This design was run with modified .lib files in place of the original ASAP7 PDK's. Gate delays, capacitances and power were changed (see the excerpt below), so these are not the results of the original ASAP7. The PDK's .lef, .gds and wire RC files are unchanged.

### src/rtl/zrb_spi_slave.sv
// -----------------------------------------------------------------------------
// zrb_spi_slave
//  SPI target for the zrb SPI link. Mode 0 (CPOL=0, CPHA=0), MSB first.
//  The SPI pins are asynchronous to clk. They are oversampled through a 2-FF
//  synchroniser. A third register stage provides edge detection.
//  Words to send on miso come from a TX FIFO. Words received on mosi go to an
//  RX FIFO with first-word fall-through.
//
// Ports
//  clk          system clock, must be >= 4x sck frequency
//  reset_n      synchronous reset, active low
//  sck, cs_n,   SPI pins from the master (asynchronous)
//  mosi
//  miso         serial data to master
//  miso_oe      pad output enable, equals synchronised ~cs_n
//  tx_data/     push a word into the TX FIFO (ignored when tx_full)
//  tx_wr
//  tx_full      TX FIFO full
//  rx_data      head of the RX FIFO (fall-through)
//  rx_rd        pop the RX head (ignored when rx_empty)
//  rx_empty     RX FIFO empty
//  rx_overflow  sticky: a received word was dropped because RX was full
//  tx_underrun  sticky: FILL_WORD was sent because TX was empty
//  busy         synchronised cs_n is low
// -----------------------------------------------------------------------------
module zrb_spi_slave #(
    parameter int                  NUM_BITS   = 8,
    parameter int                  ADDR_WIDTH = 2,
    parameter logic [NUM_BITS-1:0] FILL_WORD  = 8'hFF
) (
    input  logic                clk,
    input  logic                reset_n,
    input  logic                sck,
    input  logic                cs_n,
    input  logic                mosi,
    output logic                miso,
    output logic                miso_oe,
    input  logic [NUM_BITS-1:0] tx_data,
    input  logic                tx_wr,
    output logic                tx_full,
    output logic [NUM_BITS-1:0] rx_data,
    input  logic                rx_rd,
    output logic                rx_empty,
    output logic                rx_overflow,
    output logic                tx_underrun,
    output logic                busy
);

    localparam int DEPTH = 1 << ADDR_WIDTH;
    localparam int CNT_W = $clog2(NUM_BITS + 1);

    localparam logic [1:0] ST_IDLE  = 2'd0;
    localparam logic [1:0] ST_LOAD  = 2'd1;
    localparam logic [1:0] ST_SHIFT = 2'd2;

    // Synchroniser bit positions and their idle (reset) levels.
    localparam int         P_SCK    = 2;
    localparam int         P_CS     = 1;
    localparam int         P_MOSI   = 0;
    localparam logic [2:0] SYNC_RST = 3'b010;

    // ------------------------------------------------------------------
    // Pin synchroniser and edge detect
    // ------------------------------------------------------------------
    logic [2:0] w_pins;
    logic [2:0] r_s1;
    logic [2:0] r_s2;
    logic [2:0] r_s3;

    assign w_pins = {sck, cs_n, mosi};

    always_ff @(posedge clk) begin
        if (!reset_n) begin
            r_s1 <= SYNC_RST;
            r_s2 <= SYNC_RST;
            r_s3 <= SYNC_RST;
        end else begin
            r_s1 <= w_pins;
            r_s2 <= r_s1;
            r_s3 <= r_s2;
        end
    end

    logic w_sck_rise;
    logic w_sck_fall;
    logic w_cs_rise;
    logic w_cs_fall;
    logic w_mosi_s;

    assign w_sck_rise = r_s2[P_SCK] & ~r_s3[P_SCK];
    assign w_sck_fall = ~r_s2[P_SCK] & r_s3[P_SCK];
    assign w_cs_rise  = r_s2[P_CS] & ~r_s3[P_CS];
    assign w_cs_fall  = ~r_s2[P_CS] & r_s3[P_CS];
    // mosi goes through the same number of stages as sck. The sampled bit
    // is therefore aligned with the detected sck edge.
    assign w_mosi_s   = r_s2[P_MOSI];

    // ------------------------------------------------------------------
    // FIFOs: pointers carry one extra wrap bit
    // ------------------------------------------------------------------
    logic [NUM_BITS-1:0] r_tx_mem [DEPTH];
    logic [NUM_BITS-1:0] r_rx_mem [DEPTH];
    logic [ADDR_WIDTH:0] r_tx_wr_ptr;
    logic [ADDR_WIDTH:0] r_tx_rd_ptr;
    logic [ADDR_WIDTH:0] r_rx_wr_ptr;
    logic [ADDR_WIDTH:0] r_rx_rd_ptr;

    logic w_tx_empty;
    logic w_tx_full;
    logic w_rx_empty;
    logic w_rx_full;

    assign w_tx_empty = (r_tx_wr_ptr == r_tx_rd_ptr);
    assign w_tx_full  = (r_tx_wr_ptr[ADDR_WIDTH] != r_tx_rd_ptr[ADDR_WIDTH]) &&
                        (r_tx_wr_ptr[ADDR_WIDTH-1:0] == r_tx_rd_ptr[ADDR_WIDTH-1:0]);
    assign w_rx_empty = (r_rx_wr_ptr == r_rx_rd_ptr);
    assign w_rx_full  = (r_rx_wr_ptr[ADDR_WIDTH] != r_rx_rd_ptr[ADDR_WIDTH]) &&
                        (r_rx_wr_ptr[ADDR_WIDTH-1:0] == r_rx_rd_ptr[ADDR_WIDTH-1:0]);

    // ------------------------------------------------------------------
    // Control decode
    // ------------------------------------------------------------------
    logic [1:0]          r_state;
    logic [CNT_W-1:0]    r_cnt;
    logic                r_word_done;
    logic [NUM_BITS-1:0] r_shift_tx;
    logic [NUM_BITS-1:0] r_shift_rx;
    logic                r_miso;
    logic                r_rx_overflow;
    logic                r_tx_underrun;

    logic                w_load;
    logic                w_word_end;
    logic                w_tx_push;
    logic                w_tx_pop;
    logic                w_rx_push;
    logic                w_rx_pop;
    logic [NUM_BITS-1:0] w_tx_head;
    logic [NUM_BITS-1:0] w_load_word;
    logic [NUM_BITS-1:0] w_rx_word;

    // cs_n rise takes priority over every other pin event.
    // A TX word is fetched in LOAD and again on the sck fall after each
    // completed word.
    assign w_load = ~w_cs_rise &
                    ((r_state == ST_LOAD) ||
                     ((r_state == ST_SHIFT) && w_sck_fall && r_word_done));

    assign w_word_end = ~w_cs_rise && (r_state == ST_SHIFT) && w_sck_rise &&
                        (r_cnt == CNT_W'(NUM_BITS - 1));

    assign w_tx_head   = r_tx_mem[r_tx_rd_ptr[ADDR_WIDTH-1:0]];
    assign w_load_word = w_tx_empty ? FILL_WORD : w_tx_head;
    assign w_rx_word   = {r_shift_rx[NUM_BITS-2:0], w_mosi_s};

    assign w_tx_push = tx_wr & ~w_tx_full;
    assign w_tx_pop  = w_load & ~w_tx_empty;
    assign w_rx_push = w_word_end & ~w_rx_full;
    assign w_rx_pop  = rx_rd & ~w_rx_empty;

    // Storage arrays have no reset. The pointers decide what is valid.
    always_ff @(posedge clk) begin
        if (w_tx_push) begin
            r_tx_mem[r_tx_wr_ptr[ADDR_WIDTH-1:0]] <= tx_data;
        end
        if (w_rx_push) begin
            r_rx_mem[r_rx_wr_ptr[ADDR_WIDTH-1:0]] <= w_rx_word;
        end
    end

    always_ff @(posedge clk) begin
        if (!reset_n) begin
            r_tx_wr_ptr <= '0;
            r_tx_rd_ptr <= '0;
            r_rx_wr_ptr <= '0;
            r_rx_rd_ptr <= '0;
        end else begin
            if (w_tx_push) r_tx_wr_ptr <= r_tx_wr_ptr + 1'b1;
            if (w_tx_pop)  r_tx_rd_ptr <= r_tx_rd_ptr + 1'b1;
            if (w_rx_push) r_rx_wr_ptr <= r_rx_wr_ptr + 1'b1;
            if (w_rx_pop)  r_rx_rd_ptr <= r_rx_rd_ptr + 1'b1;
        end
    end

    // ------------------------------------------------------------------
    // Transfer FSM and shift registers
    // ------------------------------------------------------------------
    always_ff @(posedge clk) begin
        if (!reset_n) begin
            r_state       <= ST_IDLE;
            r_cnt         <= '0;
            r_word_done   <= 1'b0;
            r_shift_tx    <= '0;
            r_shift_rx    <= '0;
            r_miso        <= 1'b1;
            r_rx_overflow <= 1'b0;
            r_tx_underrun <= 1'b0;
        end else begin
            if (w_load && w_tx_empty) r_tx_underrun <= 1'b1;
            if (w_word_end && w_rx_full) r_rx_overflow <= 1'b1;

            if (w_cs_rise) begin
                // Frame end: any partial RX word is abandoned.
                r_state     <= ST_IDLE;
                r_cnt       <= '0;
                r_word_done <= 1'b0;
                r_miso      <= 1'b1;
            end else begin
                case (r_state)
                    ST_IDLE: begin
                        if (w_cs_fall) r_state <= ST_LOAD;
                    end
                    ST_LOAD: begin
                        r_shift_tx  <= w_load_word;
                        r_miso      <= w_load_word[NUM_BITS-1];
                        r_cnt       <= '0;
                        r_word_done <= 1'b0;
                        r_state     <= ST_SHIFT;
                    end
                    ST_SHIFT: begin
                        if (w_sck_rise) begin
                            r_shift_rx <= w_rx_word;
                            if (w_word_end) begin
                                r_cnt       <= '0;
                                r_word_done <= 1'b1;
                            end else begin
                                r_cnt <= r_cnt + 1'b1;
                            end
                        end else if (w_sck_fall) begin
                            if (r_word_done) begin
                                // First bit of the next word goes out on the
                                // fall after the last rise of the previous word.
                                r_shift_tx  <= w_load_word;
                                r_miso      <= w_load_word[NUM_BITS-1];
                                r_word_done <= 1'b0;
                            end else begin
                                r_shift_tx <= r_shift_tx << 1;
                                r_miso     <= r_shift_tx[NUM_BITS-2];
                            end
                        end
                    end
                    default: r_state <= ST_IDLE;
                endcase
            end
        end
    end

    // ------------------------------------------------------------------
    // Outputs
    // ------------------------------------------------------------------
    assign miso        = r_miso;
    assign miso_oe     = ~r_s2[P_CS];
    assign busy        = ~r_s2[P_CS];
    assign tx_full     = w_tx_full;
    assign rx_empty    = w_rx_empty;
    assign rx_data     = r_rx_mem[r_rx_rd_ptr[ADDR_WIDTH-1:0]];
    assign rx_overflow = r_rx_overflow;
    assign tx_underrun = r_tx_underrun;

endmodule

### config.mk
export PLATFORM = asap7
export DESIGN_NAME = zrb_spi_slave
export DESIGN_NICKNAME = d
export VERILOG_FILES = /design/src/rtl/zrb_spi_slave.sv
export SDC_FILE = /design/constraint.sdc
export NUM_CORES = 1
export LEC_CHECK = 0
export ABC_AREA = 1
export CORE_MARGIN = 2.5
export CORE_UTILIZATION = 40
export CORNER = TC
export DETAILED_ROUTE_END_ITERATION = 10
export DONT_BUFFER_PORTS = 1
export PLACE_DENSITY = 0.67
export SYNTH_ARGS = -nofsm -noshare
export SYNTH_HDL_FRONTEND = slang
export SYNTH_SLANG_ARGS = --single-unit
export TC_NLDM_LIB_FILES = /design/modified/asap7sc7p5t_AO_RVT_TT_nldm_211120.lib /design/modified/asap7sc7p5t_INVBUF_RVT_TT_nldm_220122.lib /design/modified/asap7sc7p5t_OA_RVT_TT_nldm_211120.lib /design/modified/asap7sc7p5t_SIMPLE_RVT_TT_nldm_211120.lib /design/modified/asap7sc7p5t_SEQ_RVT_TT_nldm_220123.lib
### constraint.sdc
# times in ps, capacitances in fF
create_clock -name clk -period 150 [get_ports clk]
set_input_delay 15 -clock clk [delete_from_list [all_inputs] [get_ports clk]]
set_output_delay 15 -clock clk [all_outputs]
set_load 1 [all_outputs]
### asap7_excerpts/config.mk
# Some lines of asap7/config.mk
# A value set with ?= is a default, which the design's own settings replace.
export DONT_USE_CELLS          = *x1p*_ASAP7* *xp*_ASAP7*
export DONT_USE_CELLS          += SDF* ICG*
export IO_PLACER_H             ?= M4
export IO_PLACER_V             ?= M5
export PLACE_DENSITY ?= 0.60
export MIN_ROUTING_LAYER       ?= M2
export MIN_CLK_ROUTING_LAYER   ?= M4
export MAX_ROUTING_LAYER       ?= M7
### asap7_excerpts/tech.lef
# Some lines of asap7/lef/asap7_tech_1x_201209.lef
LAYER M1
  TYPE ROUTING ;
  DIRECTION VERTICAL ;
  PITCH 0.036 ;
  WIDTH 0.018 ;
END M1
LAYER M2
  TYPE ROUTING ;
  DIRECTION HORIZONTAL ;
  WIDTH 0.018 ;
  PITCH 0.045 0.036 ;
END M2
LAYER M3
  TYPE ROUTING ;
  DIRECTION VERTICAL ;
  PITCH 0.036 ;
  WIDTH 0.018 ;
END M3
LAYER M4
  TYPE ROUTING ;
  DIRECTION HORIZONTAL ;
  PITCH 0.048 ;
  WIDTH 0.024 ;
END M4
LAYER M5
  TYPE ROUTING ;
  DIRECTION VERTICAL ;
  PITCH 0.048 ;
  WIDTH 0.024 ;
END M5
LAYER M6
  TYPE ROUTING ;
  DIRECTION HORIZONTAL ;
  PITCH 0.064 ;
  WIDTH 0.032 ;
END M6
LAYER M7
  TYPE ROUTING ;
  DIRECTION VERTICAL ;
  PITCH 0.064 ;
  WIDTH 0.032 ;
  TYPE ROUTING ;
  DIRECTION VERTICAL ;
END M7
# Some lines of asap7/lef/asap7sc7p5t_28_R_1x_220121a.lef
SITE asap7sc7p5t
  CLASS CORE ;
  SIZE 0.054 BY 0.270 ;
END asap7sc7p5t
### asap7_excerpts/setRC.tcl
# Some lines of asap7/setRC.tcl
# Resistance in kohm and capacitance in fF, per um of wire. Final timing uses extracted values instead.
set_layer_rc -layer M2 -resistance 4.62311E-02 -capacitance 1.84542E-01
set_layer_rc -layer M3 -resistance 3.63251E-02 -capacitance 1.53955E-01
set_layer_rc -layer M4 -resistance 2.03083E-02 -capacitance 1.89434E-01
set_layer_rc -layer M5 -resistance 1.93005E-02 -capacitance 1.71593E-01
set_layer_rc -layer M6 -resistance 1.18619E-02 -capacitance 1.76146E-01
set_layer_rc -layer M7 -resistance 1.25311E-02 -capacitance 1.47030E-01
set_wire_rc -signal -resistance 3.23151E-02 -capacitance 1.73323E-01
set_wire_rc -clock -resistance 5.13971E-02 -capacitance 1.44549E-01
### asap7_excerpts/modified/cells.lib
/* Modified .lib (not the original ASAP7 values) */
/* Excerpt of the modified library that the flow read. It holds, for a selection of cell families,
   the type with the most total area after synthesis (run 1). Some cells of the worst setup path
   after synthesis (run 1) are included. Delay tables are given for some arcs of that path, cut to
   the rows and columns near its slews and loads. Further tables are examples, with their first few
   index points only. All files have the units and conditions of the first. Everything else is left
   out. */
/* /design/modified/asap7sc7p5t_AO_RVT_TT_nldm_211120.lib (modified) */
library (asap7sc7p5t_AO_RVT_TT_nldm_211120) {
  delay_model : table_lookup;
  capacitive_load_unit (1,ff);
  leakage_power_unit : "1pW";
  time_unit : "1ps";
  voltage_unit : "1V";
  nom_voltage : 0.7;
  lu_table_template (delay_template_7x7_x1) {
    variable_1 : input_net_transition;
    variable_2 : total_output_net_capacitance;
  }
  power_lut_template (power_template_7x7_x1) {
    variable_1 : input_transition_time;
    variable_2 : total_output_net_capacitance;
  }
  cell (AOI21x1_ASAP7_75t_R) {
    area : 0.11664;
    leakage_power () {
      value : 121.881;
    }
    pin (Y) {
      direction : output;
      function : "(!A1 * !B) + (!A2 * !B)";
      timing () {
        related_pin : "A1";
        timing_sense : negative_unate;
        timing_type : combinational;
        cell_rise (delay_template_7x7_x1) {
          index_1 ("5, 10, 20");
          index_2 ("0.36, 0.72, 1.44");
          values ( \
            "4.112, 4.88099, 6.3586", \
            "4.73965, 5.50135, 6.9878", \
            "5.67615, 6.5931, 8.24495" \
          );
        }
      }
      internal_power () {
        related_pin : "B";
        when : "(!A1 * !A2)";
        rise_power (power_template_7x7_x1) {
          index_1 ("5, 10, 20");
          index_2 ("0.36, 0.72, 1.44");
          values ( \
            "0.294242, 0.298821, 0.304407", \
            "0.287578, 0.293272, 0.298424", \
            "0.287274, 0.287203, 0.288991" \
          );
        }
      }
    }
    pin (A1) {
      direction : input;
      capacitance : 1.1904;
      rise_capacitance : 1.17575;
      fall_capacitance : 1.1904;
    }
    pin (A2) {
      direction : input;
      capacitance : 1.03072;
      rise_capacitance : 1.03072;
      fall_capacitance : 1.02984;
    }
    pin (B) {
      direction : input;
      capacitance : 1.21378;
      rise_capacitance : 1.21378;
      fall_capacitance : 1.21167;
    }
  }
}
/* /design/modified/asap7sc7p5t_INVBUF_RVT_TT_nldm_220122.lib (modified) */
library (asap7sc7p5t_INVBUF_RVT_TT_nldm_211120) {
  lu_table_template (delay_template_7x7_x1) {
    variable_1 : input_net_transition;
    variable_2 : total_output_net_capacitance;
  }
  cell (BUFx2_ASAP7_75t_R) {
    area : 0.0729;
    leakage_power () {
      value : 103.684;
    }
    pin (Y) {
      direction : output;
      function : "A";
    }
    pin (A) {
      direction : input;
      capacitance : 0.566336;
      rise_capacitance : 0.566336;
      fall_capacitance : 0.566284;
    }
  }
  cell (BUFx6f_ASAP7_75t_R) {
    area : 0.1458;
    pin (Y) {
      direction : output;
      function : "A";
      timing () {
        related_pin : "A";
        timing_sense : positive_unate;
        timing_type : combinational;
        cell_rise (delay_template_7x7_x1) {
          index_1 ("20, 40");
          index_2 ("2.88, 5.76, 11.52");
          values ( \
            "12.0326, 13.5006, 16.0876", \
            "15.0733, 16.5863, 19.2017" \
          );
        }
      }
    }
    pin (A) {
      direction : input;
      capacitance : 1.27504;
      rise_capacitance : 1.27379;
      fall_capacitance : 1.27504;
    }
  }
  cell (INVx1_ASAP7_75t_R) {
    area : 0.04374;
    leakage_power () {
      value : 56.2747;
    }
    pin (Y) {
      direction : output;
      function : "!A";
      timing () {
        related_pin : "A";
        timing_sense : negative_unate;
        timing_type : combinational;
        cell_rise (delay_template_7x7_x1) {
          index_1 ("5, 10");
          index_2 ("0.72, 1.44");
          values ( \
            "4.42058, 6.2984", \
            "5.56759, 7.43418" \
          );
        }
      }
    }
    pin (A) {
      direction : input;
      capacitance : 0.768711;
      rise_capacitance : 0.768711;
      fall_capacitance : 0.768362;
    }
  }
}
/* /design/modified/asap7sc7p5t_OA_RVT_TT_nldm_211120.lib (modified) */
library (asap7sc7p5t_OA_RVT_TT_nldm_211120) {
  lu_table_template (delay_template_7x7_x1) {
    variable_1 : input_net_transition;
    variable_2 : total_output_net_capacitance;
  }
  cell (OA21x2_ASAP7_75t_R) {
    area : 0.10206;
    leakage_power () {
      value : 183.157;
    }
    pin (Y) {
      direction : output;
      function : "(A1 * B) + (A2 * B)";
      timing () {
        related_pin : "A1";
        timing_sense : positive_unate;
        timing_type : combinational;
        cell_rise (delay_template_7x7_x1) {
          index_1 ("5, 10");
          index_2 ("1.44, 2.88");
          values ( \
            "17.6693, 20.7587", \
            "18.9433, 22.0306" \
          );
        }
      }
    }
    pin (A1) {
      direction : input;
      capacitance : 0.615699;
      rise_capacitance : 0.607331;
      fall_capacitance : 0.615699;
    }
    pin (A2) {
      direction : input;
      capacitance : 0.649229;
      rise_capacitance : 0.648156;
      fall_capacitance : 0.649229;
    }
    pin (B) {
      direction : input;
      capacitance : 0.635646;
      rise_capacitance : 0.635646;
      fall_capacitance : 0.627273;
    }
  }
}
/* /design/modified/asap7sc7p5t_SIMPLE_RVT_TT_nldm_211120.lib (modified) */
library (asap7sc7p5t_SIMPLE_RVT_TT_nldm_211120) {
  lu_table_template (delay_template_7x7_x1) {
    variable_1 : input_net_transition;
    variable_2 : total_output_net_capacitance;
  }
  power_lut_template (power_template_7x7_x1) {
    variable_1 : input_transition_time;
    variable_2 : total_output_net_capacitance;
  }
  cell (AND2x2_ASAP7_75t_R) {
    area : 0.08748;
    leakage_power () {
      value : 113.837;
    }
    pin (Y) {
      direction : output;
      function : "(A * B)";
      timing () {
        related_pin : "A";
        timing_sense : positive_unate;
        timing_type : combinational;
        cell_rise (delay_template_7x7_x1) {
          index_1 ("5, 10");
          index_2 ("1.44, 2.88, 5.76");
          values ( \
            "11.3805, 13.4791, 17.1251", \
            "12.0899, 14.1822, 17.8422" \
          );
        }
      }
    }
    pin (A) {
      direction : input;
      capacitance : 0.555825;
      rise_capacitance : 0.555825;
      fall_capacitance : 0.540618;
    }
    pin (B) {
      direction : input;
      capacitance : 0.60527;
      rise_capacitance : 0.604929;
      fall_capacitance : 0.60527;
    }
  }
  cell (NAND2x1_ASAP7_75t_R) {
    area : 0.08748;
    leakage_power () {
      value : 72.9884;
    }
    pin (Y) {
      direction : output;
      function : "(!A) + (!B)";
      timing () {
        related_pin : "B";
        timing_sense : negative_unate;
        timing_type : combinational;
        cell_fall (delay_template_7x7_x1) {
          index_1 ("5, 10, 20");
          index_2 ("0.72, 1.44");
          values ( \
            "4.95695, 6.58143", \
            "6.18923, 7.80862", \
            "7.76401, 9.96269" \
          );
        }
      }
    }
    pin (A) {
      direction : input;
      capacitance : 1.0595;
      rise_capacitance : 1.0595;
      fall_capacitance : 1.02075;
    }
    pin (B) {
      direction : input;
      capacitance : 1.05965;
      rise_capacitance : 1.05806;
      fall_capacitance : 1.05965;
    }
  }
  cell (NOR2x1_ASAP7_75t_R) {
    area : 0.08748;
    leakage_power () {
      value : 109.964;
    }
    pin (Y) {
      direction : output;
      function : "(!A * !B)";
      internal_power () {
        related_pin : "B";
        rise_power (power_template_7x7_x1) {
          index_1 ("5, 10, 20");
          index_2 ("0.72, 1.44");
          values ( \
            "0.25317, 0.258132", \
            "0.245144, 0.252778", \
            "0.239632, 0.243701" \
          );
        }
      }
    }
    pin (A) {
      direction : input;
      capacitance : 1.01137;
      rise_capacitance : 0.97338;
      fall_capacitance : 1.01137;
    }
    pin (B) {
      direction : input;
      capacitance : 1.02735;
      rise_capacitance : 1.02735;
      fall_capacitance : 1.02486;
    }
  }
  cell (NOR2x2_ASAP7_75t_R) {
    area : 0.1458;
    pin (Y) {
      direction : output;
      function : "(!A * !B)";
      timing () {
        related_pin : "A";
        timing_sense : negative_unate;
        timing_type : combinational;
        cell_fall (delay_template_7x7_x1) {
          index_1 ("20, 40");
          index_2 ("5.76, 11.52");
          values ( \
            "11.4833, 16.5869", \
            "15.1167, 20.4074" \
          );
        }
      }
    }
    pin (A) {
      direction : input;
      capacitance : 1.9501;
      rise_capacitance : 1.88127;
      fall_capacitance : 1.9501;
    }
    pin (B) {
      direction : input;
      capacitance : 2.07134;
      rise_capacitance : 2.07134;
      fall_capacitance : 2.06396;
    }
  }
  cell (OR2x2_ASAP7_75t_R) {
    area : 0.08748;
    leakage_power () {
      value : 130.662;
    }
    pin (Y) {
      direction : output;
      function : "(A) + (B)";
    }
    pin (A) {
      direction : input;
      capacitance : 0.602993;
      rise_capacitance : 0.589595;
      fall_capacitance : 0.602993;
    }
    pin (B) {
      direction : input;
      capacitance : 0.619709;
      rise_capacitance : 0.619709;
      fall_capacitance : 0.618275;
    }
  }
  cell (OR3x1_ASAP7_75t_R) {
    area : 0.08748;
    pin (Y) {
      direction : output;
      function : "(A) + (B) + (C)";
      timing () {
        related_pin : "C";
        timing_sense : positive_unate;
        timing_type : combinational;
        cell_fall (delay_template_7x7_x1) {
          index_1 ("10, 20, 40");
          index_2 ("0.72, 1.44");
          values ( \
            "14.8277, 16.6621", \
            "15.8929, 17.7247", \
            "17.7737, 19.6236" \
          );
        }
      }
    }
    pin (A) {
      direction : input;
      capacitance : 0.703896;
      rise_capacitance : 0.703896;
      fall_capacitance : 0.7014;
    }
    pin (B) {
      direction : input;
      capacitance : 0.658144;
      rise_capacitance : 0.644674;
      fall_capacitance : 0.658144;
    }
    pin (C) {
      direction : input;
      capacitance : 0.658484;
      rise_capacitance : 0.643758;
      fall_capacitance : 0.658484;
    }
  }
  cell (XOR2x2_ASAP7_75t_R) {
    area : 0.16038;
    leakage_power () {
      value : 275.189;
    }
    pin (Y) {
      direction : output;
      function : "(A * !B) + (!A * B)";
      timing () {
        related_pin : "A";
        timing_sense : positive_unate;
        timing_type : combinational;
        when : "!B";
        cell_rise (delay_template_7x7_x1) {
          index_1 ("5, 10, 20");
          index_2 ("1.44, 2.88");
          values ( \
            "11.4227, 13.3599", \
            "12.0209, 13.9568", \
            "13.13, 15.0569" \
          );
        }
      }
    }
    pin (A) {
      direction : input;
      capacitance : 1.00371;
      rise_capacitance : 0.91467;
      fall_capacitance : 1.00371;
    }
    pin (B) {
      direction : input;
      capacitance : 1.05951;
      rise_capacitance : 1.05951;
      fall_capacitance : 1.05113;
    }
  }
}
/* /design/modified/asap7sc7p5t_SEQ_RVT_TT_nldm_220123.lib (modified) */
library (asap7sc7p5t_SEQ_RVT_TT_nldm_220123) {
  lu_table_template (delay_template_7x7) {
    variable_1 : input_net_transition;
    variable_2 : total_output_net_capacitance;
  }
  power_lut_template (passive_power_template_7x1) {
    variable_1 : input_transition_time;
  }
  cell (DFFHQNx1_ASAP7_75t_R) {
    area : 0.2916;
    leakage_power () {
      value : 289.469;
    }
    pin (QN) {
      direction : output;
      function : "IQN";
      timing () {
        related_pin : "CLK";
        timing_sense : non_unate;
        timing_type : rising_edge;
        cell_rise (delay_template_7x7) {
          index_1 ("5, 10");
          index_2 ("1.44, 2.88, 5.76, 11.52");
          values ( \
            "32.6079, 37.6078, 45.9916, 60.8814", \
            "33.6985, 38.6995, 47.0822, 61.9721" \
          );
        }
      }
    }
    pin (CLK) {
      direction : input;
      capacitance : 0.645641;
      rise_capacitance : 0.645275;
      fall_capacitance : 0.645641;
      internal_power () {
        when : "(!D * !QN)";
        fall_power (passive_power_template_7x1) {
          index_1 ("5, 10");
          values ( \
            "0.648436, 0.644558" \
          );
        }
      }
    }
    pin (D) {
      direction : input;
      capacitance : 0.759998;
      rise_capacitance : 0.759998;
      fall_capacitance : 0.75576;
    }
    ff (IQN,IQNN) {
      clocked_on : "CLK";
      next_state : "!D";
    }
  }
}
Results with the modified .lib:
# Word-level counts from Yosys, hierarchy flattened
# Memories as Yosys holds them, arrays and structs flattened. A register that Yosys moved wholly into a read port is not among the register bits.
# Index checks and enable logic that the tools add are counted.
# op_classes
n_addsub,5
n_mul,0
div,0
magnitude_cmp,0
eq_ne,15
shift,0
mux,26
bitwise_logic,20
reduce_logical,19
# op_table
cell,n
7-bit 2-to-1 mux,3
7-bit case mux with 2 select lines,1
3-bit by 1-bit adder with 3-bit output (second input constant),4
1-bit NOT,11
1-bit 2-to-1 mux,10
2-bit 2-to-1 mux,5
1-bit bitwise AND,9
1-bit logical AND,9
3-bit AND reduction,3
4-bit 2-to-1 mux,2
8-bit 2-to-1 mux,1
2-bit != test (second input constant),4
4-bit case mux with 2 select lines,1
3-bit == test,2
3-bit != test (second input constant),2
2-bit case mux with 3 select lines,1
4-bit by 1-bit adder with 4-bit output (second input constant),1
2-bit == test,2
4-bit by 3-bit == test with 1-bit output (second input constant),1
1-bit case mux with 2 select lines,2
2-bit AND reduction,2
4-bit AND reduction,1
2-bit by 1-bit == test with 1-bit output (second input constant),1
2-bit == test (second input constant),1
5 further kinds,6
# word_totals
register_bits,45
latchBits,0
mem_bits_rw,64
mem_bits_ro,0
word_cells,102
mem_count,2
# memory_table
memory,words,word_bits,read_ports,rd_ports_with_merged_regs,write_ports,line_no,text
r_rx_mem,4,8,1,1,1,102,logic [NUM_BITS-1:0] r_rx_mem [DEPTH];
r_tx_mem,4,8,1,1,1,101,logic [NUM_BITS-1:0] r_tx_mem [DEPTH];

# Depth between registers and ports, before layout
# Gate-level depths: netlist (run 1).
# depth
word_depth,9
depth_mapped,9
depth_no_buf,7

# Worst setup path before layout (run 1)
# Ideal clock, no wire load.
# synth_timing
path_kind,register to register
start,register r_s2[1]
end,register r_rx_wr_ptr[1]
arrival_ps,134.5
required_time_ps,138.3
path_slack_ps,3.8
stages_incl_launch_ff,8
path_buffers,2
synth_period_minus_slack_ps,146.2
cell_sequence,DFFHQNx1 NOR2x2 OR3x1 BUFx4f NOR3x2 BUFx6f NAND2x1 AOI21x1
# synth_via
elab_chain_len,6
# synth_lines
element,line_no,text
"start, declared",67,logic [2:0] r_s2;
"start signal, assigned",79,r_s2 <= r_s1;
1-bit bitwise AND,92,assign w_cs_rise = r_s2[P_CS] & ~r_s3[P_CS];
1-bit NOT (no source line),--,
1-bit logical AND (3 in series),149,assign w_word_end = ~w_cs_rise && (r_state == ST_SHIFT) && w_sck_rise &&
1-bit bitwise AND,158,assign w_rx_push = w_word_end & ~w_rx_full;
"end signal, assigned",180,if (w_rx_push) r_rx_wr_ptr <= r_rx_wr_ptr + 1'b1;
"end, declared",105,logic [ADDR_WIDTH:0] r_rx_wr_ptr;
# No other way between the ends.
# A chain may end at the register's enable or synchronous reset.

# The excerpt's cells in the synthesized netlist (run 1)
# synth_cell_usage
lib_cell,n,area_um2
DFFHQNx1,112,32.659
AOI21x1,105,12.247
NOR2x1,61,5.336
INVx1,80,3.499
NAND2x1,21,1.837
AND2x2,12,1.050
BUFx2,14,1.021
BUFx6f,7,1.021
XOR2x2,6,0.962
OA21x2,8,0.816
NOR2x2,4,0.583
OR2x2,3,0.262
OR3x1,3,0.262
types not in the excerpt (18),157,16.344
total,593,77.901

# Worst setup path after synthesis (run 1), arc by arc
# Ideal clock, no wire load.
# synth_launch
path_kind,register to register
launch_clock_arrival_ps,0.0
# synth_path_arcs
lib_cell,arc,edges,in_slew_ps,load_fF,arc_delay_ps
DFFHQNx1,CLK->QN,rise->rise,0.0,5.04,42.8
NOR2x2,A->Y,rise->fall,34.6,5.94,14.3
OR3x1,C->Y,fall->fall,16.2,1.06,16.4
BUFx4f,A->Y,fall->fall,7.3,9.89,15.3
NOR3x2,A->Y,fall->rise,12.9,10.10,15.8
BUFx6f,A->Y,rise->rise,28.1,10.36,16.8
NAND2x1,B->Y,rise->fall,12.1,1.19,7.7
AOI21x1,A1->Y,fall->rise,9.1,0.76,5.5
# synth_path_end
arrival_ps,134.5
required_time_ps,138.3
path_slack_ps,3.8

Results with the modified .lib:
==> results of run 1 <==
[worst min path at each step]
stage                from        endpoint  slack [ps]  depth (start not counted)
2_1_floorplan  tx_data[0]  r_tx_mem[3][0]          18                          1
3_3_place_gp      reset_n         r_s2[1]          16                          1
3_5_place_dp      reset_n         r_s2[1]          17                          1
4_1_cts             rx_rd  r_rx_rd_ptr[2]         0.5                          5
5_1_grt           reset_n  r_tx_wr_ptr[0]         0.7                          3
6_report            rx_rd  r_rx_rd_ptr[2]           1                          5
[routing by layer]
metal / wire (um) / share of wire (%) / global-route usage [%]
M4: 68 / 5.1 / 1.331
M5: 28 / 2.1 / 1.135
M3: 675 / 51 / 9.753
M7: 0 / 0 / 0
M6: 0 / 0 / 0
M2: 550 / 42 / 9.810
[power breakdown]
| group | switching, W | internal, W | total [W] |
|---|---|---|---|
| clock | 0.000383 | 0.000205 | 0.000588 |
| sequential | 0.0000573 | 0.00116 | 0.00122 |
| combinational | 0.000186 | 0.000194 | 0.000379 |
| total | 0.000626 | 0.00156 | 0.00218 |
[cell families (layout without fill, tap and decap cells)]
kind of cell / after synthesis / after routing / share of synthesized area, %
compound gates: 231 / 231 / 30.39
simple gates: 130 / 130 / 16.64
buf+inv: 109 / 184 / 8.759
flops: 112 / 112 / 41.92
xor+xnor: 11 / 11 / 2.283
[stage by stage]
step,worst slack (ps),instances,hold WS (ps)
floorplan,3.828,593,17.87
global placement,13.09,695,16.20
global route,-10.81,768,0.7174
CTS,-7.115,765,0.4568
finish,-6.156,768,1.281
detailed placement,11.81,695,16.78
[layout make-up]
cell class	count	share of cell area, %
Clock buffer	12	1.491
Clock inverter	4	0.7708
Inverter	80	4.105
Multi-Input combinational cell	372	44.15
Sequential cell	112	37.53
Tap cell	100	3.351
Timing Repair Buffer	88	8.596
[cell usage after synthesis]
library cell / instances / area, um2
AND2x2: 12 / 1.050
AND2x4: 3 / 0.4374
AND3x1: 8 / 0.6998
AND4x1: 1 / 0.1021
AND5x1: 1 / 0.1166
AO21x1: 104 / 9.098
AO21x2: 12 / 1.225
AOI211x1: 1 / 0.1750
AOI21x1: 105 / 12.25
BUFx12f: 3 / 0.7873
BUFx2: 14 / 1.021
BUFx3: 3 / 0.2624
BUFx4f: 2 / 0.2333
BUFx6f: 7 / 1.021
DFFHQNx1: 112 / 32.66
INVx1: 80 / 3.499
NAND2x1: 21 / 1.837
NAND2x2: 2 / 0.2916
NAND3x1: 1 / 0.1604
NOR2x1: 61 / 5.336
NOR2x2: 4 / 0.5832
NOR3x1: 7 / 1.123
NOR3x2: 2 / 0.5832
OA21x2: 8 / 0.8165
OAI21x1: 1 / 0.1166
OR2x2: 3 / 0.2624
OR2x4: 1 / 0.1166
OR3x1: 3 / 0.2624
XNOR2x2: 4 / 0.6415
XOR2x1: 1 / 0.1750
XOR2x2: 6 / 0.9623
[repair_timing]
| item | in CTS | in global routing |
|---|---|---|
| endpoints found under the hold margin | 49 | 2 |
| hold buffers | 49 | 2 |
| setup buffers | 5 | 1 |
| pin swaps | 1 | 2 |
| endpoints found under the setup margin | 8 | 8 |
| resized for setup | 5 | 0 |
[flip-flops by register name (all words and copies together), names as in the netlist, named ones only]
signal,flops
miso,1
r_cnt,4
r_rx_mem,32
r_rx_rd_ptr,3
r_rx_wr_ptr,3
r_s1,3
r_s2,3
r_s3,2
r_shift_rx,7
r_shift_tx,7
r_state,2
r_tx_mem,32
r_tx_rd_ptr,3
r_tx_wr_ptr,3
r_word_done,1
rx_overflow,1
tx_underrun,1
[tightest hold or removal path, stage by stage]
cell and delay (ps):
BUFx2 9, INVx1 4, AOI21x1 6, AO21x1 10
AND2x2 10
==> metrics.md, run 1 <==
| Metric | Value |
|---|---|
| Growth of design area from synthesis to finish | 11.70% |
| Area after DPL | 80.61 um2 |
| Die Wd | 18.96 um |
| R2R Setup Slk | 6 ps |
| Htree depth | 3 |
| Final min period | 156.2 ps |
| Sequential cell area | 32.66 um2 |
| Synth warnings | 1 |
| Post-route cell area | 87.01 um2 |
| Relative slew slack | 79.95% |
| Clock transition at path regs | 24 ps |
| Share of layout cells above drive strength 1 | 24.40% |
| Crit-path max cell delay | 39 ps |
| CP dominant cell by count | OA21x2 |
| Final setup fails | 8 |
| Multi-input logic area | 38.42 um2 |
| Final core utilization | 46.44% |
| Number of top-level pins | 30 |
| Stages on worst setup path | 4 |
| Post-synth design cell area | 77.90 um2 |
| Die area | 359.3 um2 |
| Cell family with most CP delay | flip-flops |
| Reg2reg end | r_tx_mem[1][6] |
| Commonest non-fill, non-tap cells in the layout | DFFHQNx1 (112), AOI21x1 (105), AO21x1 (104), INVx1 (78), NOR2x1 (61) |
| Gr usage total | 4.575% |
| CTS Buf Count | 9 |
| Final Hold Fails | 0 |
| 1st-iter DRT viols | 61 |
| Power Total | 0.002185 W |
| Final Worst Setup Slack | -6.156 ps |
| Sequential area share after synthesis | 41.92% |
| RSZ-0062 raised after global routing | true |
| Failing checks | negative setup slack |
| Vias in the first global route | 4899 |
| Avg WL per Cell | 1.723 um |
| Slew Viols, Final | 0 |
| PwrDens | 25110 nW/um2 |
| Post-detail-place hpwl | 960.1 um |
| LEAKAGE | 84.21 nW |
| Largest fanout on the critical path | 8 |
| Die Height | 18.96 um |
| Via/cell ratio | 6.357 |
| CTS root buf | BUFx4 |
| R2R cell count | 7 |
| Slowest cell on the critical path | DFFHQNx1 |
| Initial Utilization | 41.58% |
| Worst-skew pair later-pin latency | 43 ps |
| Hold crit path type | in -> reg |
| Routed Antenna Nets | 0 |
| Clk_skew | 4.815 ps |
| Core area | 187.4 um2 |
| Worst Setup Start Kind | flop |
| Setup TNS | -36.84 ps |
| Fin crit share | 104.1% |
| Status | finished, violations left |
| Largest net degree at the start of global routing | 31 |
| # clock sinks | 112 |
| Measured slew at the worst slew-check pin | 64.16 ps |
| Max-Cap Viols | 0 |
| Peak VDD IR | 8.451 mV |
| Commonest non-fill, non-tap cell in the layout | DFFHQNx1 |
| Diodes inserted | 0 |
| Vias | 4882 |
| Worst-case clock buffer depth | 2 |
| Post-synthesis register bit count | 112 |
| Setup CP Type | reg -> out |
| CP arrival | 141 ps |
| Syn Inst Count | 593 |
| CP Data Required Time | 135 ps |
| Reg-to-Reg Start | r_tx_wr_ptr[0] |
| First-pass GRT wire length | 2223 um |
| DRC Markers | 0 |
| Std cell rows | 50 |
| Final net count | 678 |
| Syn nets | 608 |
| Placer Congestion | 0.5068 |
| # port buffers | 0 |
| End point of the critical path | rx_data[6] |
| Buf/Inv on CP | 1 |
| Syn_area_per_cell | 0.1314 um2 |
| Total congestion overflow | 0 |
| Critical Path, Cell by Cell | INVx2 > OA21x2 > OA21x2 > NOR2x1 |
| Filler instances | 929 |
| CTS tree | done |
| Initial DRT Pass Iterations | 3 |
| Unique masters post-synth | 31 |
| WL final | 1323 um |
| Fmax achieved | 6404 MHz |
| Setup crit end kind | output port |
No activity file was read; power rests on OpenSTA's default activity.
==> inputs of run 2 (changes only) <==
--- a/config.mk
+++ b/config.mk
@@ -6,12 +6,15 @@
 export NUM_CORES = 1
 export LEC_CHECK = 0
 export ABC_AREA = 1
+export CAP_MARGIN = 10
+export CELL_PAD_IN_SITES_DETAIL_PLACEMENT = 1
+export CELL_PAD_IN_SITES_GLOBAL_PLACEMENT = 2
 export CORE_MARGIN = 2.5
 export CORE_UTILIZATION = 40
 export CORNER = TC
 export DETAILED_ROUTE_END_ITERATION = 10
 export DONT_BUFFER_PORTS = 1
-export PLACE_DENSITY = 0.67
+export PLACE_DENSITY = 0.87
 export SYNTH_ARGS = -nofsm -noshare
 export SYNTH_HDL_FRONTEND = slang
 export SYNTH_SLANG_ARGS = --single-unit
Results with the modified .lib:
==> run 2 against run 1 <==
Effect of this change: clock-buffer cell count unchanged; clock power is 11% higher; cell area is 2.2% higher; global-route usage grew 0.52 points; via count grew 2.0%; non-clock buffer count is 9 higher; power grew 2.1%; worst setup slack lost 0.078 ps; register-to-register slack got worse by 3 ps; the flow still finishes with violations (negative setup slack); critical endpoint is now rx_data[0]; fmax about the same; critical path type unchanged.
==> metrics.md, run 2 (synthesis gave the netlist of run 1 again) <==
| Metric | Value |
|---|---|
| Htree depth | 3 (unchanged) |
| M4 WL | 61 um (-10%) |
| # port buffers | 0 (unchanged) |
| Clk_skew | 5.045 ps (+0.2301 ps) |
| Final net count | 687 (+1.3%) |
| Reg-to-Reg Start | r_state[0] |
| Most Crowded Layer GR | M3 |
| 1st-iter DRT viols | 111 (+82%) |
| Setup crit end kind | output port |
| Growth of design area from synthesis to finish | 14.11% |
| Status | finished, violations left |
| CTS tree | done |
| Commonest non-fill, non-tap cells in the layout | DFFHQNx1 (112), AOI21x1 (105), AO21x1 (104), INVx1 (77), NOR2x1 (60) |
| Total congestion overflow | 0 (unchanged) |
| Largest net degree at the start of global routing | 31 (unchanged) |
| Commonest non-fill, non-tap cell in the layout | DFFHQNx1 |
| CTS root buf | BUFx4 |
| Die Wd | 18.96 um (unchanged) |
| DRT M2 WL | 596 um (+8.4%) |
| Slew Viols, Final | 0 (unchanged) |
| # clock sinks | 112 (unchanged) |
| CP arrival | 141 ps (about the same) |
| Die Height | 18.96 um (unchanged) |
| Max-Cap Viols | 0 (unchanged) |
| Final setup fails | 8 (unchanged) |
| Worst Setup Start Kind | flop |
| Hold crit path type | in -> reg |
| RSZ-0062 raised after global routing | true |
| Core area | 187.4 um2 (unchanged) |
| Final min period | 156.2 ps (+0.07775 ps) |
| Min Hold Slack | 1.529 ps (+0.2480 ps) |
| Post-route cell area | 88.89 um2 (+2.2%) |
| Via/cell ratio | 6.412 (+0.87%) |
| Area after DPL | 81.05 um2 (+0.54%) |
| Routed Antenna Nets | 0 (unchanged) |
| First-pass GRT wire length | 2442 um (+9.9%) |
| PwrDens | 25100 nW/um2 (about the same) |
| Die area | 359.3 um2 (unchanged) |
| Power Total | 0.002231 W (+2.1%) |
| R2R cell count | 7 (unchanged) |
| CTS Buf Count | 9 (unchanged) |
| Post-place setup slack | 6.613 ps (-5.196 ps) |
| Final Hold Fails | 0 (unchanged) |
| Filler instances | 1215 (+31%) |
| Vias in the first global route | 5081 (+3.7%) |
| Setup CP Type | reg -> out |
| Largest fanout on the critical path | 4 (-4) |
| Fin crit share | 104.2% (about the same) |
| Relative slew slack | 79.71% (-0.24 points) |
| Setup TNS | -43.81 ps (-6.972 ps) |
| Avg WL per Cell | 1.897 um (+10%) |
| Clock transition at path regs | 24 ps (about the same) |
| Hold Crit Start | cs_n |
| Failing checks | negative setup slack |
| Diodes inserted | 0 (unchanged) |
| CP Data Required Time | 135 ps (about the same) |
| Peak VDD IR | 8.302 mV (-1.8%) |
| Post-detail-place hpwl | 1082 um (+13%) |
| Gr usage total | 5.095% (+0.52 points) |
| M4 Track Usage GR | 1.321% (-0.011 points) |
| Fmax achieved | 6401 MHz (about the same) |
| Final Worst Setup Slack | -6.233 ps (-0.07775 ps) |
| WL final | 1474 um (+11%) |
| Share of layout cells above drive strength 1 | 26.14% (+1.7 points) |
| WHS Path Cells | 4 (-1) |
| DR WL M3 | 788 um (+17%) |
| Initial DRT Pass Iterations | 3 (unchanged) |
| Vias | 4982 (+2.0%) |
| Placer Congestion | 0.5270 (+4.0%) |
| LEAKAGE | 87.30 nW (+3.7%) |
| Initial Utilization | 41.58% (unchanged) |
| Number of top-level pins | 30 (unchanged) |
| GR Util M3 | 11.28% (+1.5 points) |
| Measured slew at the worst slew-check pin | 64.94 ps (+0.7832 ps) |
| Std cell rows | 50 (unchanged) |
| Worst-case clock buffer depth | 2 (unchanged) |
| DRC Markers | 0 (unchanged) |
| M2 GRT Util | 10.73% (+0.92 points) |
| Worst-skew pair later-pin latency | 44 ps (about the same) |
==> run 2: power by group <==
group          internal (W)  leakage, nW  total, W  switching (W)
Combinational      0.000174         54.0  0.000361       0.000186
Sequential          0.00116         31.0   0.00122      0.0000590
Clock              0.000267         2.28  0.000652       0.000385
Total               0.00160         87.3   0.00223       0.000631
==> run 2: timing repair <==
item	4_1_cts	5_1_grt
setup buffers	5	7
hold buffers	46	3
gates cloned	0	0
endpoints found under the hold margin	49	3
setup endpoints to repair	8	44
resized for setup	7	5
pin swaps	0	3
==> run 2: path summary, 6_finish.rpt <==
path,to,slack [ps]
setup / recovery,rx_data[0],-6
hold / removal,r_s1[1],2
setup reg to reg,r_rx_mem[2][0],3
hold reg to reg,r_s2[0],27
==> run 2: worst max-delay path: stages, from the launching register on <==
cell and delay, ps:
DFFHQNx1 39, BUFx3 16, BUFx6f 11, AO21x1 10
AO21x1 12, NAND2x1 10
==> run 2: per-layer routing <==
layer | up-vias | part of all wire, %
M2 | 2743 | 40
M3 | 122 | 53
M7 | - | 0
M5 | 0 | 1.8
M4 | 34 | 4.1
M6 | 0 | 0
M1 | 2083 | -
==> run 2: final cells by class <==
cell class	instances	area [um2]	area share [%]
clock buffer	12	1.648	1.853
clock inverter	4	0.6415	0.7217
inverter	80	3.572	4.018
multi-input combinational	372	38.87	43.73
sequential	112	32.66	36.74
tap	100	2.916	3.280
timing repair buffer	97	8.588	9.660
==> run 2: through the flow <==
stage	utilization [%]	instances
3_5_place_dp	43.26	700
3_3_place_gp	43.26	700
6_report	47.45	777
5_1_grt	47.45	777
4_1_cts	46.69	767
2_1_floorplan	-	593
==> inputs of run 3 (changes only) <==
--- a/config.mk
+++ b/config.mk
@@ -12,9 +12,11 @@
 export CORE_MARGIN = 2.5
 export CORE_UTILIZATION = 40
 export CORNER = TC
+export CTS_BUF_LIST = BUFx4_ASAP7_75t_R BUFx8_ASAP7_75t_R
 export DETAILED_ROUTE_END_ITERATION = 10
 export DONT_BUFFER_PORTS = 1
 export PLACE_DENSITY = 0.87
+export SETUP_SLACK_MARGIN = 2.0
 export SYNTH_ARGS = -nofsm -noshare
 export SYNTH_HDL_FRONTEND = slang
 export SYNTH_SLANG_ARGS = --single-unit
Results with the modified .lib:
==> run 3 against run 2 <==
Effect of this change: the flow still finishes with violations (negative setup slack); die area unchanged; hold slack better by 0.87 ps; sequential share of layout area fell by 0.13 points; clock skew fell by 0.35 ps; utilization grew 0.16 points; routed wire length down 0.47%; cell area increased by 0.34%; worst setup slack hardly changed; register-to-register slack better by 2 ps; combinational power barely moved.
==> metrics.md, run 3 (synthesis gave the netlist of run 1 again) <==
| Metric | Value |
|---|---|
| Via/cell ratio | 6.393 (-0.30%) |
| CTS root buf | BUFx4 |
| Routed Antenna Nets | 0 (unchanged) |
| WL final | 1467 um (-0.47%) |
| Largest fanout on the critical path | 11 (+7) |
| Gr usage total | 5.037% (-0.058 points) |
| Final core utilization | 47.61% (+0.16 points) |
| Internal power | 0.001504 W (-6.0%) |
| Relative slew slack | 79.66% (about the same) |
| Power Total | 0.002134 W (-4.4%) |
| Fin crit share | 104.2% (about the same) |
| Buf/Inv on CP | 1 (-1) |
| Setup crit end kind | output port |
| CP Data Required Time | 135 ps (about the same) |
| Vias in the first global route | 5086 (+0.098%) |
| Worst-skew pair later-pin latency | 43 ps (about the same) |
| Final net count | 694 (+1.0%) |
| Final Worst Setup Slack | -6.273 ps (-0.03985 ps) |
| CTS Buf Count | 9 (unchanged) |
| Status | finished, violations left |
| Net Sw Frac | 29.51% (+1.2 points) |
| LEAKAGE | 87.93 nW (+0.72%) |
| Crit-path max cell delay | 39 ps (about the same) |
| Clock power frac | 26.1% (-3.1 points) |
| 1st-iter DRT viols | 106 (-4.5%) |
| Commonest non-fill, non-tap cell in the layout | DFFHQNx1 |
| Die Height | 18.96 um (unchanged) |
| Max-Cap Viols | 0 (unchanged) |
| Htree depth | 3 (unchanged) |
| Cell family with most CP delay | flip-flops |
| Peak VDD IR | 7.606 mV (-8.4%) |
| Hold crit path type | in -> reg |
| Clock transition at path regs | 25 ps (about the same) |
| Psw | 0.0006296 W (-0.15%) |
| Number of top-level pins | 30 (unchanged) |
| CP arrival | 141 ps (about the same) |
| Initial DRT Pass Iterations | 3 (unchanged) |
| Final setup fails | 8 (unchanged) |
| Post-route cell area | 89.20 um2 (+0.34%) |
| # port buffers | 0 (unchanged) |
| Clk_skew | 4.691 ps (-0.3534 ps) |
| Avg WL per Cell | 1.871 um (-1.4%) |
| Placer Congestion | 0.5270 (unchanged) |
| Worst-case clock buffer depth | 2 (unchanged) |
| Final Hold Fails | 0 (unchanged) |
| # clock sinks | 112 (unchanged) |
| Total congestion overflow | 0 (unchanged) |
| Vias | 5012 (+0.60%) |
| Commonest non-fill, non-tap cells in the layout | DFFHQNx1 (112), AOI21x1 (105), AO21x1 (104), INVx1 (78), NOR2x1 (60) |
| Logic pwr share | 16.9% (+0.7 points) |
| Core area | 187.4 um2 (unchanged) |
| Post-place setup slack | 6.613 ps (unchanged) |
| Hold Crit Start | cs_n |
| Std cell rows | 50 (unchanged) |
| Reg-to-Reg Start | r_state[1] |
| Fmax achieved | 6399 MHz (about the same) |
| Slowest cell on the critical path | DFFHQNx1 |
| CP dominant cell by count | OA21x2 |
| Initial Utilization | 41.58% (unchanged) |
| Measured slew at the worst slew-check pin | 65.08 ps (+0.1385 ps) |
| CTS tree | done |
| Post-detail-place hpwl | 1082 um (unchanged) |
| Growth of design area from synthesis to finish | 14.50% |
| Setup CP Type | reg -> out |
| First-pass GRT wire length | 2414 um (-1.1%) |
| Largest net degree at the start of global routing | 31 (unchanged) |
| Die area | 359.3 um2 (unchanged) |
| Worst Setup Start Kind | flop |
| Diodes inserted | 0 (unchanged) |
| Die Wd | 18.96 um (unchanged) |
| Critical Path, Cell by Cell | BUFx6f > OA21x2 > OA21x2 > NOR2x1 |
| RSZ-0062 raised after global routing | true |
| DRC Markers | 0 (unchanged) |
| Slew Viols, Final | 0 (unchanged) |
| Failing checks | negative setup slack |
| PwrDens | 23920 nW/um2 (-4.7%) |
| Share of layout cells above drive strength 1 | 26.90% (+0.76 points) |
| Part of the power in registers | 57.1% (+2.5 points) |
| Min Hold Slack | 2.397 ps (+0.8679 ps) |
| Area after DPL | 81.05 um2 (unchanged) |
| Final min period | 156.3 ps (+0.03985 ps) |
-- run 3: power groups by stage --
stage	clock [W]	combinational, W	sequential (W)
floorplan	0	0.000314	0.00126
global placement	0	0.000324	0.00126
detailed placement	0	0.000332	0.00126
CTS	0.000562	0.000360	0.00122
global route	0.000585	0.000381	0.00122
finish	0.000556	0.000360	0.00122
-- run 3: stage by stage --
| stage | TNS (ps) | std cells |
|---|---|---|
| after CTS | -57.28 | 769 |
| final | -46.91 | 784 |
| after floorplan | 0 | 593 |
| after global routing | -92.16 | 784 |
| after global placement | 0 | 700 |
| after detailed placement | 0 | 700 |
-- run 3: routing by layer --
layer / vias up / routed length, um / GRT usage, %
M1: 2096 / - / -
M2: 2751 / 591 / 10.70
M3: 129 / 780 / 11.04
M4: 36 / 62 / 1.106
M5: 0 / 32 / 1.311
M6: 0 / 0 / 0
M7: - / 0 / 0
-- run 3: path summary, 6_finish.rpt --
kind | end | slack (ps) | cells after the start
min | r_s1[1] | 2 | 4
min reg2reg | r_s2[0] | 27 | 1
max reg2reg | r_rx_wr_ptr[0] | 5 | 7
max | rx_data[6] | -6 | 4
-- run 3: cell type report --
class	instances	area, um2
inverters	80	3.558
repair buffers	104	9.258
multi-input cells	372	39.00
fillers	1219	98.15
flip-flops and latches	112	32.66
clock buffers	10	1.021
clock inverters	6	0.7873
well taps	100	2.916
-- run 3: what timing repair did --
item                                   CTS  global route
pin swaps                                0             5
endpoints found under the hold margin   49             1
hold buffers                            48             1
setup endpoints to repair                8            46
setup buffers                            5            14
gates resized for setup                  7             5
-- run 3: tightest hold or removal path: cells and delay by family --
kind,cells,cell delay (ps)
simple gates,1,11
buf+inv,3,29
